### src/rtl/fetch_unit_if.sv
// Byte-wide memory read port and decode-side valid/ready handshake of the fetch stage.
// master = fetch unit side, slave = memory/decode side.
interface fetch_unit_if #(
    parameter int ADDR_BITS = 16,
    parameter int DATA_BITS = 8
);
    logic                 mem_rd_en;
    logic [ADDR_BITS-1:0] mem_addr;
    logic                 mem_ack;
    logic [DATA_BITS-1:0] mem_rd_data;

    logic [15:0]          instr;
    logic [ADDR_BITS-1:0] instr_addr;
    logic                 instr_valid;
    logic                 instr_ready;

    modport master (
        output mem_rd_en,
        output mem_addr,
        input  mem_ack,
        input  mem_rd_data,
        output instr,
        output instr_addr,
        output instr_valid,
        input  instr_ready
    );

    modport slave (
        input  mem_rd_en,
        input  mem_addr,
        output mem_ack,
        output mem_rd_data,
        input  instr,
        input  instr_addr,
        input  instr_valid,
        output instr_ready
    );
endinterface

### src/rtl/fetch_unit.sv
// Instruction fetch stage: reads 16-bit big-endian instructions as two bytes and hands them
// to decode; handles relative jumps, interrupt entry and interrupt return.
module fetch_unit #(
    parameter int                   ADDR_BITS        = 16,
    parameter int                   DATA_BITS        = 8,
    parameter int                   JUMP_OFFSET_BITS = 8,
    parameter logic [ADDR_BITS-1:0] RESET_ADDRESS    = 16'h0000,
    parameter logic [ADDR_BITS-1:0] ISR_ADDRESS      = 16'hff00
) (
    input  logic                        clk,
    input  logic                        reset_n,
    fetch_unit_if.master                bus,
    input  logic                        jump_valid,
    input  logic [JUMP_OFFSET_BITS-1:0] jump_offset,
    input  logic                        irq_req,
    output logic                        irq_ack,
    input  logic                        iret,
    output logic                        in_isr,
    output logic [ADDR_BITS-1:0]        saved_ip
);

    typedef enum logic [1:0] {
        IDLE,
        FETCH_HI,
        FETCH_LO,
        DELIVER
    } state_t;

    state_t               state, state_next;
    logic [ADDR_BITS-1:0] ip, ip_next;
    logic [ADDR_BITS-1:0] last_addr, last_addr_next;
    logic [15:0]          instr_q, instr_next;
    logic [ADDR_BITS-1:0] instr_addr_q, instr_addr_next;
    logic                 in_isr_q, in_isr_next;
    logic [ADDR_BITS-1:0] saved_ip_q, saved_ip_next;
    logic                 irq_take;
    logic                 iret_take;
    logic [DATA_BITS-1:0] rd_byte;
    logic [ADDR_BITS-1:0] jump_target;

    assign rd_byte     = bus.mem_rd_data;
    // Jumps are relative to the instruction after the last one decode actually accepted.
    assign jump_target = last_addr + ADDR_BITS'(2) + ADDR_BITS'($signed(jump_offset));
    assign iret_take   = iret && in_isr_q;

    always_ff @(posedge clk or negedge reset_n) begin
        if (!reset_n) begin
            state        <= IDLE;
            ip           <= RESET_ADDRESS;
            last_addr    <= RESET_ADDRESS - ADDR_BITS'(2);
            instr_q      <= '0;
            instr_addr_q <= '0;
            in_isr_q     <= 1'b0;
            saved_ip_q   <= '0;
        end else begin
            state        <= state_next;
            ip           <= ip_next;
            last_addr    <= last_addr_next;
            instr_q      <= instr_next;
            instr_addr_q <= instr_addr_next;
            in_isr_q     <= in_isr_next;
            saved_ip_q   <= saved_ip_next;
        end
    end

    // A jump or iret wins over everything in flight: pending reads and a same-cycle
    // handshake are both abandoned, so last_addr only moves on an undisturbed accept.
    always_comb begin
        state_next      = state;
        ip_next         = ip;
        last_addr_next  = last_addr;
        instr_next      = instr_q;
        instr_addr_next = instr_addr_q;
        in_isr_next     = in_isr_q;
        saved_ip_next   = saved_ip_q;
        irq_take        = 1'b0;

        if (jump_valid) begin
            ip_next    = jump_target;
            state_next = IDLE;
        end else if (iret_take) begin
            ip_next     = saved_ip_q;
            in_isr_next = 1'b0;
            state_next  = IDLE;
        end else begin
            unique case (state)
                IDLE: begin
                    state_next = FETCH_HI;
                    if (irq_req && !in_isr_q) begin
                        irq_take      = 1'b1;
                        saved_ip_next = ip;
                        ip_next       = ISR_ADDRESS;
                        in_isr_next   = 1'b1;
                    end
                end
                FETCH_HI: begin
                    if (bus.mem_ack) begin
                        instr_next[15:8] = rd_byte;
                        state_next       = FETCH_LO;
                    end
                end
                FETCH_LO: begin
                    if (bus.mem_ack) begin
                        instr_next[7:0] = rd_byte;
                        instr_addr_next = ip;
                        state_next      = DELIVER;
                    end
                end
                DELIVER: begin
                    if (bus.instr_ready) begin
                        last_addr_next = instr_addr_q;
                        ip_next        = ip + ADDR_BITS'(2);
                        state_next     = IDLE;
                    end
                end
                default: begin
                    state_next = IDLE;
                end
            endcase
        end
    end

    assign bus.mem_rd_en   = (state == FETCH_HI) || (state == FETCH_LO);
    assign bus.mem_addr    = (state == FETCH_LO) ? ip + ADDR_BITS'(1) : ip;
    assign bus.instr       = instr_q;
    assign bus.instr_addr  = instr_addr_q;
    assign bus.instr_valid = (state == DELIVER);
    assign irq_ack         = irq_take;
    assign in_isr          = in_isr_q;
    assign saved_ip        = saved_ip_q;

endmodule

### src/flat_wrapper.sv
// flat-port wrapper written by rule: the top's interface ports become plain ports
module fetch_unit_flat 
#(
    parameter int                   ADDR_BITS        = 16,
    parameter int                   DATA_BITS        = 8,
    parameter int                   JUMP_OFFSET_BITS = 8,
    parameter logic [ADDR_BITS-1:0] RESET_ADDRESS    = 16'h0000,
    parameter logic [ADDR_BITS-1:0] ISR_ADDRESS      = 16'hff00
)
  (clk, reset_n, jump_valid, jump_offset, irq_req, irq_ack, iret, in_isr, saved_ip, bus_mem_rd_en, bus_mem_addr, bus_mem_ack, bus_mem_rd_data, bus_instr, bus_instr_addr, bus_instr_valid, bus_instr_ready);
  fetch_unit_if #(.ADDR_BITS(ADDR_BITS), .DATA_BITS(DATA_BITS)) bus_i ();
  input  logic clk;
  input  logic reset_n;
  input  logic jump_valid;
  input  logic [JUMP_OFFSET_BITS-1:0] jump_offset;
  input  logic irq_req;
  output logic irq_ack;
  input  logic iret;
  output logic in_isr;
  output logic [ADDR_BITS-1:0] saved_ip;
  output wire logic [$bits(bus_i.mem_rd_en)-1:0] bus_mem_rd_en;
  output wire logic [$bits(bus_i.mem_addr)-1:0] bus_mem_addr;
  input wire logic [$bits(bus_i.mem_ack)-1:0] bus_mem_ack;
  input wire logic [$bits(bus_i.mem_rd_data)-1:0] bus_mem_rd_data;
  output wire logic [$bits(bus_i.instr)-1:0] bus_instr;
  output wire logic [$bits(bus_i.instr_addr)-1:0] bus_instr_addr;
  output wire logic [$bits(bus_i.instr_valid)-1:0] bus_instr_valid;
  input wire logic [$bits(bus_i.instr_ready)-1:0] bus_instr_ready;
  assign bus_mem_rd_en = bus_i.mem_rd_en;
  assign bus_mem_addr = bus_i.mem_addr;
  assign bus_i.mem_ack = bus_mem_ack;
  assign bus_i.mem_rd_data = bus_mem_rd_data;
  assign bus_instr = bus_i.instr;
  assign bus_instr_addr = bus_i.instr_addr;
  assign bus_instr_valid = bus_i.instr_valid;
  assign bus_i.instr_ready = bus_instr_ready;
  fetch_unit #(.ADDR_BITS(ADDR_BITS), .DATA_BITS(DATA_BITS), .JUMP_OFFSET_BITS(JUMP_OFFSET_BITS), .RESET_ADDRESS(RESET_ADDRESS), .ISR_ADDRESS(ISR_ADDRESS)) u_core (.clk(clk), .reset_n(reset_n), .bus(bus_i), .jump_valid(jump_valid), .jump_offset(jump_offset), .irq_req(irq_req), .irq_ack(irq_ack), .iret(iret), .in_isr(in_isr), .saved_ip(saved_ip));
endmodule
### config.mk
export PLATFORM = ihp-sg13g2
export DESIGN_NAME = fetch_unit_flat
export DESIGN_NICKNAME = d
export VERILOG_FILES = /design/src/rtl/fetch_unit_if.sv /design/src/rtl/fetch_unit.sv /design/src/flat_wrapper.sv
export SDC_FILE = /design/constraint.sdc
export NUM_CORES = 1
export LEC_CHECK = 0
export ABC_AREA = 0
export BUFFER_PORTS_ARGS = -buffer_cell sg13g2_buf_2
export CAP_MARGIN = 30
export CORE_ASPECT_RATIO = 1.2
export CORE_MARGIN = 24
export CORE_UTILIZATION = 30
export DETAILED_ROUTE_END_ITERATION = 10
export PLACE_DENSITY = 0.45
export REMOVE_ABC_BUFFERS = 1
export SETUP_SLACK_MARGIN = 0.2
export SLEW_MARGIN = 20
export SYNTH_ARGS = -nofsm -noshare
export SYNTH_HDL_FRONTEND = slang
export SYNTH_SLANG_ARGS = --single-unit
### constraint.sdc
create_clock -name clk -period 2.2 [get_ports clk]
set_clock_uncertainty 0.2 [all_clocks]
set_input_delay 0.33 -clock clk [delete_from_list [all_inputs] [get_ports clk]]
set_output_delay 0.33 -clock clk [all_outputs]
set_load 0.05 [all_outputs]
# Word level (Yosys, flattened, before mapping)
# Cells that the tools add are included.
[totals]
elab_cells = 55
output_inout_bits = 68
regBits = 83
[op_classes]
addsub = 4
n_eq_ne = 7
mux = 19
n_reduce_logical = 15
bitwise = 2
[op_table]
columns = ["op", "count"]
rows = [
  ["16-bit two-way mux", 5],
  ["16-bit by 2-bit adder with 16-bit output, second input constant", 2],
  ["16-bit one-hot mux with 2 select lines", 1],
  ["16-bit by 1-bit adder with 16-bit output, second input constant", 1],
  ["16-bit adder", 1],
  ["4-bit AND reduction", 4],
  ["2-bit two-way mux", 5],
  ["3-bit AND reduction", 3],
  ["4-bit by 2-bit inequality test with 1-bit output, second input constant", 2],
  ["4-bit by 3-bit inequality test with 1-bit output, second input constant", 2],
  ["2-bit one-hot mux with 4 select lines", 1],
  ["1-bit two-way mux", 7],
  ["2-bit equality test, second input constant", 2],
  ["2-bit nonzero test", 2],
  ["4-bit nonzero test", 1],
  ["2-bit by 1-bit equality test with 1-bit output, second input constant", 1],
  ["1-bit logical AND", 2],
  ["2-bit zero test", 1],
  ["1-bit inverter", 2],
  ["1-bit zero test", 1],
  ["1-bit logical OR", 1],
]

# Depth between registers and ports, before layout
# Gate-level depths: netlist of the first run.
[logic_depth]
depth_word = 6
ltp_mapped = 12

# Worst setup path before layout of the first run
# Ideal clock, no wire load.
[synth_timing]
path_kind = "register -> output"
start = "register u_core.ip[3]"
end = "output bus_mem_addr[15]"
arrival_ns = 1.563
path_buffers = 2
stages_incl_launch_ff = 10
setup_slack_ns = 0.107
cell_sequence = "dfrbpq_1 buf_8 and3_2 buf_4 nand4_1 or2_1 nor3_2 nand3_1 nor2_1 xor2_1"
[synth_between]
elab_chain_cells = 2
[synth_rtl]
columns = ["element", "line", "rtl"]
rows = [
  ["start, declared", "fetch_unit.sv:30", "logic [ADDR_BITS-1:0] ip, ip_next;"],
  ["start signal, assigned", "fetch_unit.sv:57", "ip <= ip_next;"],
  ["16-bit by 1-bit adder with 16-bit output", "fetch_unit.sv:124", "assign bus.mem_addr = (state == FETCH_LO) ? ip + ADDR_BITS'(1) : ip;"],
  ["16-bit two-way mux", "fetch_unit.sv:124", ""],
  ["end, declared", "flat_wrapper.sv:22", "output wire logic [$bits(bus_i.mem_addr)-1:0] bus_mem_addr;"],
]
# Every way passes these cells.

# Worst setup path after layout of the first run
# Ends and elaborated chain as after synthesis.

==> results of run 1 <==
==> metrics by stage <==
stage / utilization / power (W)
finish: 0.381 / 0.00778
CTS: 0.374 / 0.00777
detailed placement: 0.337 / 0.00604
global placement: 0.337 / 0.00602
global route: 0.381 / 0.00819
floorplan: - / 0.00505
==> kinds of logic (layout without fill, tap and decap cells) <==
family / Yosys count / count (layout) / share of synthesized area
simple gates: 172 / 172 / 0.167
compound gates: 128 / 128 / 0.143
flops: 83 / 83 / 0.451
buf+inv: 72 / 247 / 0.0740
mux: 48 / 48 / 0.0965
xor+xnor: 43 / 43 / 0.0692
==> synthesized netlist by cell type <==
library cell / n
a21o_1: 11
a21oi_1: 33
a21oi_2: 2
a221oi_1: 11
a22oi_1: 9
and2_1: 11
and3_1: 8
and3_2: 2
and4_1: 1
buf_1: 36
buf_16: 1
buf_2: 4
buf_4: 3
buf_8: 7
dfrbpq_1: 83
inv_1: 20
inv_2: 1
mux2_1: 48
nand2_1: 57
nand2b_1: 10
nand3_1: 18
nand3b_1: 3
nand4_1: 7
nor2_1: 30
nor2b_1: 3
nor3_1: 7
nor3_2: 1
nor4_1: 2
o21ai_1: 62
or2_1: 7
or3_1: 1
or4_1: 4
xnor2_1: 30
xor2_1: 13
==> metal layers <==
layer	routed length [microns]	up-vias
Metal4	1110	0
Metal5	0	-
Metal3	9590	135
Metal2	12200	2085
Metal1	-	2290
==> worst max path at each step <==
stage	from	end	slack, ns	depth (start not counted)
2_1_floorplan	u_core.in_isr	u_core.bus.instr[0]	0.04	4
3_3_place_gp	jump_offset[0]	u_core.ip[13]	-0.08	11
3_5_place_dp	jump_offset[0]	u_core.ip[13]	-0.08	11
4_1_cts	u_core.ip[3]	bus_mem_addr[15]	0.03	9
5_1_grt	u_core.ip[3]	bus_mem_addr[15]	-0.09	9
6_report	u_core.ip[3]	bus_mem_addr[15]	0.06	9
==> power by group through the flow <==
stage / Clock, W / Sequential [W] / Combinational (W)
floorplan: 0 / 0.00383 / 0.00122
global placement: 0 / 0.00328 / 0.00274
detailed placement: 0 / 0.00328 / 0.00275
CTS: 0.00167 / 0.00327 / 0.00283
global route: 0.00173 / 0.00334 / 0.00312
finish: 0.00164 / 0.00326 / 0.00288
==> registers in the layout, summed over array words and instances, names as in the netlist <==
name and flops:
u_core.ip 16, u_core.state 2, u_core.bus.instr 16, u_core.last_addr 16
u_core.in_isr 1, u_core.saved_ip 16, u_core.bus.instr_addr 16
==> what timing repair did <==
item,4_1_cts,5_1_grt
gates resized for setup,16,15
hold buffers,5,2
cloned,0,0
pin swaps,12,14
setup buffers,12,13
endpoints found under the setup margin,18,19
endpoints found under the hold margin,9,3
==> worst max-delay path: cells and delay by family, from the launching register on <==
family	cells	cell delay (ns)
xor gates and xnor gates	1	0.16
buffers and inverters	2	0.23
DFF	1	0.18
and+or+nand+nor	6	0.73
==> area by class of cell <==
| cell class | count | area [sq um] | area share |
|---|---|---|---|
| multi-input cells | 391 | 4300 | 0.387 |
| inverters | 21 | 116 | 0.0104 |
| clock inverters | 13 | 70.8 | 0.00635 |
| clock buffers | 17 | 749 | 0.0673 |
| flip-flops and latches | 83 | 4070 | 0.365 |
| repair buffers | 196 | 1830 | 0.164 |
==> run_results.csv, run 1 <==
group,metric,value,unit
run_status,status,"finished, violations left",
run_status,violations,"max-fanout violations",
floorplan,io_pins,91,
route,viasPerCell,6.26,
setup_path,timing.rr.end,"u_core.ip[13]",
final_layout,fin_cells,721,
timing,finalSetupTns,0,ns
setup_path,arrival,1.61,ns
power,combinationalPowerShare,0.371,
setup_path,crit_type,"flip-flop to primary output",
setup_path,crit_path_end_kind,"primary output",
global_routing,grtUsagemetal3,0.0961,
min_path,holdPathEnd,"u_core.bus.instr[9]",
floorplan,die_x,206,microns
floorplan,taps,0,
route,wl_per_cell,31.8,microns
place,hpwlAfterDp,18.0,mm
timing,rsz0062_at_grt,"yes",
place,place_area,9860,sq um
synthesis,yosysSeqAreaShare,0.451,
power,p_clk_frac,0.211,
global_routing,grtUsageTotal,0.0630,
timing,setup_viol,0,
timing,fanout_violations,1,
place,dp.cells,659,
clock_network,cts_buffer_depth,2,
global_routing,grt_pass1_vias,4663,
power,p_switching,0.00269,W
final_layout,drive_gt1_frac,0.190,
route,drcViolationCount,0,
setup_path,crit_path_start_kind,"flip-flop",
final_layout,layout_common_cells,"buf_2, buf_1, dfrbpq_1, o21ai_1, nand2_1",
min_path,hold_path.startpoint,"bus_mem_rd_data[1]",
power,p_leak,1190,nW
place,post-place-ws,-0.0838,ns
timing,fin_crit,2.14,ns
route,routed_wl,22.9,mm
power,internal-power,0.00509,W
final_layout,num-nets-final,733,
synthesis,ys.warnings.count,1,
clock_network,cts_root_buffer,"buf_8",
min_path,min_path_type,"primary input to flip-flop",
synthesis,synthesis.area_per_instance,16.5,sq um
setup_path,rr_worst_depth,11,
synthesis,synth_top_area_frac,0.451,
final_layout,antenna_cells,0,
synthesis,yosysTopAreaCell,"dfrbpq_1",
setup_path,worstPathCellList,"and3_2 > nand4_1 > buf_4 > or2_1 > nor3_2 > nand3_1 > nor2_1 > xor2_1 > buf_8",
setup_path,crit_slowest_cell,"dfrbpq_1",
global_routing,grt_max_degree,17,
final_layout,fin_area,11100,sq um
place,gp_congestion,0.502,
synthesis,synth_seq_cells,83,
clock_network,htree_levels,4,
synthesis,synth.distinct_cells,34,
setup_path,cp.required,1.67,ns
clock_network,clkTransAtPathRegs,0.03,ns
timing,period_share,0.975,
timing,clock.fmax,0.466,GHz
power,p_per_area,698,nW/um^2
synthesis,synth_area_leaders,"dfrbpq_1, mux2_1, o21ai_1",
route,drtPass1Iterations,4,
synthesis,synth_cells,546,
global_routing,grt_pass1_wl,34.4,mm
setup_path,max_stage_delay,0.18,ns
setup_path,r2r_slack,0.18,ns
power,netSwitchingFraction,0.345,
clock_network,insertion_delay,0.31,ns
global_routing,grt.busiest_layer,"Metal2",
power,ir_drop,14.4,mV
route,ant_nets,0,
route,vias,4510,
floorplan,die_area,49100,sq um
timing,relSlewSlack,0.873,
timing,maxSlewViolCount,0,
place,portBuffers,90,
flow_run,cap_viol_max_count,0,
timing,worst_pin_slew,0.319,ns
clock_network,cts_tree,"done",
clock_network,cts.sinks,83,
min_path,min_path_cells,2,
global_routing,antenna_found_initial,0,
timing,holdWs,0.0223,ns
route,initialDrtViolationCount,248,
floorplan,start_util,0.308,
timing,setup_slack,0.0559,ns
final_layout,syn_to_final_growth,23.4,%
setup_path,timing.rr.start,"u_core.last_addr[0]",
power,seq_power_share,0.419,
floorplan,core_area,29200,sq um
timing,hold_viol_final,0,
floorplan,rows,49,
floorplan,die_h,238,microns
final_layout,layout_commonest_cell,"buf_2",
setup_path,crit_fanout,3,
global_routing,use_metal4,0.00379,
global_routing,grt-ovfl-total,0,
clock_network,cts_buffers,17,
synthesis,netlist_area,9020,sq um
global_routing,use_metal2,0.158,
final_layout,fillCellCount,1896,
No activity file was read; power rests on OpenSTA's default activity.
==> run 2, diff against run 1 <==
--- a/config.mk
+++ b/config.mk
@@ -7,7 +7,7 @@
 export LEC_CHECK = 0
 export ABC_AREA = 0
 export BUFFER_PORTS_ARGS = -buffer_cell sg13g2_buf_2
-export CAP_MARGIN = 30
+export CAP_MARGIN = 20
 export CORE_ASPECT_RATIO = 1.2
 export CORE_MARGIN = 24
 export CORE_UTILIZATION = 30
==> constraint.sdc (replaced) <==
create_clock -name clk -period 2.2 [get_ports clk]
set_clock_uncertainty 0.2 [all_clocks]
set_input_delay 0.55 -clock clk [delete_from_list [all_inputs] [get_ports clk]]
set_output_delay 0.55 -clock clk [all_outputs]
set_load 0.05 [all_outputs]
==> run_results.csv, run 2 (same netlist as run 1, synthesis figures left out) <==
group,metric,value,unit
route,ant_nets,0,
setup_path,path_delay_family,"simple AND/OR/NAND/NOR gates",
power,p_per_area,676,nW/um^2
min_path,holdPathEnd,"u_core.last_addr[2]",
final_layout,syn_to_final_growth,30.8,%
setup_path,arrival,1.63,ns
final_layout,fin_util,0.404,
place,hpwlAfterDp,18.3,mm
floorplan,io_pins,91,
route,viasPerCell,6.14,
setup_path,timing.rr.end,"u_core.ip[9]",
clock_network,insertion_delay,0.30,ns
global_routing,antenna_found_initial,0,
global_routing,grt_max_degree,17,
clock_network,cts.sinks,83,
floorplan,die_area,49100,sq um
floorplan,rows,49,
timing,holdWs,0.0911,ns
route,wl_per_cell,30.7,microns
floorplan,core_area,29200,sq um
global_routing,grt_pass1_wl,34.8,mm
floorplan,die_h,238,microns
setup_path,rr_worst_depth,13,
place,gp_congestion,0.512,
floorplan,taps,0,
power,p_leak,1160,nW
flow_run,cap_viol_max_count,0,
timing,setup_viol,6,
setup_path,crit_slowest_cell,"dfrbpq_1",
timing,rsz0062_at_grt,"yes",
place,portBuffers,90,
setup_path,crit_path_end_kind,"primary output",
route,routed_wl,23.4,mm
setup_path,worstPathCellList,"and3_2 > nand4_1 > buf_4 > or2_1 > nor3_2 > buf_1 > nand2_2 > nor2_2 > xor2_1 > buf_8",
route,drcViolationCount,0,
final_layout,fin_area,11800,sq um
global_routing,grt-ovfl-total,0,
final_layout,layout_common_cells,"buf_1, buf_2, dfrbpq_1, o21ai_1, nand2_1",
setup_path,r2r_slack,0.20,ns
min_path,min_path_type,"flip-flop to flip-flop",
run_status,status,"finished, violations left",
setup_path,crit_path_start_kind,"flip-flop",
run_status,violations,"max-fanout violations, negative setup slack",
route,initialDrtViolationCount,223,
clock_network,cts_buffers,17,
power,ir_drop,11.6,mV
timing,relSlewSlack,0.870,
timing,fanout_violations,1,
timing,maxSlewViolCount,0,
setup_path,max_stage_delay,0.18,ns
global_routing,grt_pass1_vias,4815,
clock_network,cts_root_buffer,"buf_8",
final_layout,layout_commonest_cell,"buf_1",
timing,hold_viol_final,0,
setup_path,timing.rr.start,"u_core.last_addr[0]",
clock_network,cts_buffer_depth,2,
setup_path,crit_type,"flip-flop to primary output",
setup_path,cp.required,1.45,ns
global_routing,grtUsageTotal,0.0636,
setup_path,crit_buf_inv,3,
final_layout,drive_gt1_frac,0.223,
final_layout,antenna_cells,0,
place,place_area,10200,sq um
timing,setup_slack,-0.184,ns
final_layout,fillCellCount,1894,
min_path,min_path_cells,1,
timing,clock.fmax,0.419,GHz
route,drtPass1Iterations,4,
clock_network,cts_tree,"done",
floorplan,die_x,206,microns
timing,fin_crit,2.38,ns
clock_network,clkTransAtPathRegs,0.03,ns
timing,worst_pin_slew,0.327,ns
min_path,hold_path.startpoint,"u_core.bus.instr_addr[2]",
final_layout,num-nets-final,773,
clock_network,htree_levels,4,
setup_path,crit_fanout,3,
route,vias,4676,
timing,period_share,1.08,
floorplan,start_util,0.308,
[run 2: changes by cell type in the layout (fill, tap and decap cells not counted), sizes merged]
cell / delta
dlygate4sd3: -7
buf: +47
[run 2: worst max path at each step]
stage                   start                  end  slack (ns)  cells past startpoint
2_1_floorplan            iret  u_core.bus.instr[0]       -0.17                      4
3_3_place_gp   jump_offset[0]         u_core.ip[9]       -0.17                     13
3_5_place_dp   jump_offset[0]        u_core.ip[11]       -0.19                     13
4_1_cts          u_core.ip[2]     bus_mem_addr[15]       -0.21                      9
5_1_grt          u_core.ip[2]     bus_mem_addr[11]       -0.33                     10
6_report         u_core.ip[2]     bus_mem_addr[14]       -0.18                     10
[run 2: per-stage QoR]
step           total power, W  setup TNS [ns]  worst slack [ns]  std cells
2_1_floorplan         0.00505           -4.89            -0.166        495
6_report              0.00797          -0.859            -0.184        761
3_3_place_gp          0.00610           -1.24            -0.171        694
3_5_place_dp          0.00611           -1.46            -0.190        694
4_1_cts               0.00797           -1.00            -0.206        748
5_1_grt               0.00838           -1.90            -0.333        761
[run 2: cell type report]
| cell class | instances | area, sq um | area share |
|---|---|---|---|
| clock inverters | 13 | 70.8 | 0.00600 |
| multi-input cells | 391 | 4360 | 0.370 |
| clock buffers | 17 | 749 | 0.0635 |
| flip-flops and latches | 83 | 4070 | 0.345 |
| repair buffers | 236 | 2430 | 0.206 |
| inverters | 21 | 122 | 0.0103 |
[run 2: report_power, final]
part / switching (W) / total, W / internal (W)
clock: 0.000520 / 0.00163 / 0.00111
sequential: 0.000348 / 0.00323 / 0.00288
combinational: 0.00186 / 0.00311 / 0.00125
total: 0.00273 / 0.00797 / 0.00524
[run 2: what timing repair did]
| item | CTS | global route |
|---|---|---|
| hold buffers | 0 | 0 |
| setup endpoints to repair | 24 | 26 |
| cloned | 0 | 0 |
| pin swaps | 25 | 14 |
| setup buffers | 24 | 13 |
| resized for setup | 52 | 31 |
[run 2: per-layer routing]
layer   GRT usage  routed length, microns  up-vias
Metal3     0.0966                    9780      119
Metal4    0.00238                     706        0
Metal1          -                       -     2371
Metal2      0.162                   12900     2186
Metal5          0                       0        -
==> run 3, diff against run 2 <==
--- a/config.mk
+++ b/config.mk
@@ -8,11 +8,13 @@
 export ABC_AREA = 0
 export BUFFER_PORTS_ARGS = -buffer_cell sg13g2_buf_2
 export CAP_MARGIN = 20
+export CELL_PAD_IN_SITES_DETAIL_PLACEMENT = 1
+export CELL_PAD_IN_SITES_GLOBAL_PLACEMENT = 2
 export CORE_ASPECT_RATIO = 1.2
 export CORE_MARGIN = 24
 export CORE_UTILIZATION = 30
 export DETAILED_ROUTE_END_ITERATION = 10
-export PLACE_DENSITY = 0.45
+export PLACE_DENSITY = 0.64
 export REMOVE_ABC_BUFFERS = 1
 export SETUP_SLACK_MARGIN = 0.2
 export SLEW_MARGIN = 20
==> run_results.csv, run 3 (same netlist as run 1, synthesis figures left out) <==
group,metric,value,unit
clock_network,cts_buffers,17,
min_path,min_path_type,"flip-flop to flip-flop",
route,vias,4903,
floorplan,rows,49,
route,metal2Wirelength,14.1,mm
global_routing,grt_pass1_vias,5120,
route,initialDrtViolationCount,260,
global_routing,antenna_found_initial,0,
run_status,status,"finished, violations left",
floorplan,io_pins,91,
final_layout,multiInputGateArea,4400,sq um
floorplan,die_x,206,microns
setup_path,crit_type,"flip-flop to primary output",
setup_path,timing.rr.start,"u_core.ip[3]",
timing,rsz0062_at_grt,"yes",
clock_network,insertion_delay,0.30,ns
setup_path,arrival,1.62,ns
global_routing,grtUsageTotal,0.0680,
setup_path,crit_fanout,3,
timing,period_share,1.08,
timing,fin_crit,2.37,ns
route,drtPass1Iterations,4,
timing,relSlewSlack,0.886,
min_path,hold_path.startpoint,"u_core.bus.instr_addr[8]",
global_routing,grt_max_degree,17,
timing,setup_slack,-0.165,ns
route,viasPerCell,6.04,
power,ir_drop,18.7,mV
floorplan,taps,0,
clock_network,cts.sinks,83,
floorplan,start_util,0.308,
final_layout,layout_commonest_cell,"buf_1",
place,portBuffers,90,
timing,holdWs,0.0949,ns
setup_path,startpoint,"u_core.ip[3]",
run_status,violations,"max-fanout violations, negative setup slack",
floorplan,die_area,49100,sq um
power,p_per_area,648,nW/um^2
floorplan,core_area,29200,sq um
route,wl_per_cell,31.3,microns
final_layout,final-seq-area,4080,sq um
setup_path,crit_path_end_kind,"primary output",
route,routed_wl,25.4,mm
clock_network,htree_levels,4,
final_layout,drive_gt1_frac,0.241,
route,wl_metal4,926,microns
timing,hold_viol_final,0,
place,hpwlAfterDp,19.3,mm
clock_network,cts_buffer_depth,2,
final_layout,layout_common_cells,"buf_1, buf_2, dfrbpq_1, o21ai_1, mux2_1",
flow_run,cap_viol_max_count,0,
route,ant_nets,0,
clock_network,hold_buffers,0,
timing,fanout_violations,1,
timing,worst_pin_slew,0.285,ns
clock_network,cts_root_buffer,"buf_8",
timing,maxSlewViolCount,0,
floorplan,die_h,238,microns
place,dp.cells,702,
setup_path,cp.required,1.45,ns
timing,clock.fmax,0.423,GHz
route,drcViolationCount,0,
setup_path,crit_path_start_kind,"flip-flop",
final_layout,num-nets-final,824,
timing,setup_viol,8,
power,p_leak,1070,nW
final_layout,syn_to_final_growth,37.8,%
final_layout,fin_cells,812,
global_routing,grt-ovfl-total,0,
global_routing,grt_pass1_wl,37.7,mm
place,gp_congestion,0.534,
final_layout,fillCellCount,2037,
clock_network,cts_tree,"done",
final_layout,antenna_cells,0,
clock_network,clkTransAtPathRegs,0.03,ns
route,metal3_length,10.4,mm
[run 3: cell count changes in the layout (fill, tap and decap cells not counted), sizes merged]
cell and change:
buf +51
[run 3: final cells by class]
type	instances	share of cell area
multi-input cells	391	0.354
clock inverters	13	0.00569
flip-flops and latches	83	0.328
clock buffers	17	0.0603
repair buffers	287	0.242
inverters	21	0.00992
[run 3: critical path, cell delays in order, from the launching register on]
cell,delay [ns]
dfrbpq_1,0.18
and3_2,0.16
nand4_1,0.11
buf_4,0.11
or2_1,0.12
nor3_2,0.14
buf_1,0.11
nand2_2,0.06
nor2_2,0.06
xor2_1,0.15
buf_8,0.12
[run 3: path summary, 6_finish.rpt]
path	depth (start not counted)	slack [ns]	end
max	10	-0.17	bus_mem_addr[14]
min	2	0.09	u_core.bus.instr_addr[8]
max reg2reg	22	-0.01	u_core.ip[6]
min reg2reg	2	0.09	u_core.bus.instr_addr[8]
max in group asynchronous	3	1.00	u_core.bus.instr_addr[2]
min in group asynchronous	2	0.44	u_core.saved_ip[13]
[run 3: layer usage]
layer / GRT usage / up-vias / share of wire
Metal5: 0 / - / 0
Metal4: 0.00132 / 0 / 0.036
Metal3: 0.101 / 125 / 0.41
Metal2: 0.178 / 2304 / 0.56
Metal1: - / 2474 / -
[run 3: metrics by stage]
stage	setup TNS (ns)	setup WS (ns)	cell area (sq um)	power, W	utilization
4_1_cts	-0.947	-0.188	11900	0.00803	0.406
3_3_place_gp	-1.22	-0.185	10200	0.00608	0.348
3_5_place_dp	-1.83	-0.276	10200	0.00614	0.349
5_1_grt	-2.08	-0.304	12400	0.00846	0.425
6_report	-0.933	-0.165	12400	0.00806	0.425
2_1_floorplan	-4.89	-0.166	8470	0.00505	-
[run 3: timing repair]
action                                 CTS  global route
endpoints found under the hold margin    0             0
setup endpoints to repair               23            52
setup buffers                           59            21
pin swaps                               26            26
resized for setup                       67            58
[run 3: power breakdown]
| part | internal (W) | total [W] | switching (W) |
|---|---|---|---|
| registers | 0.00289 | 0.00326 | 0.000375 |
| clock network | 0.00111 | 0.00162 | 0.000518 |
| logic | 0.00127 | 0.00318 | 0.00191 |
| total | 0.00526 | 0.00806 | 0.00280 |
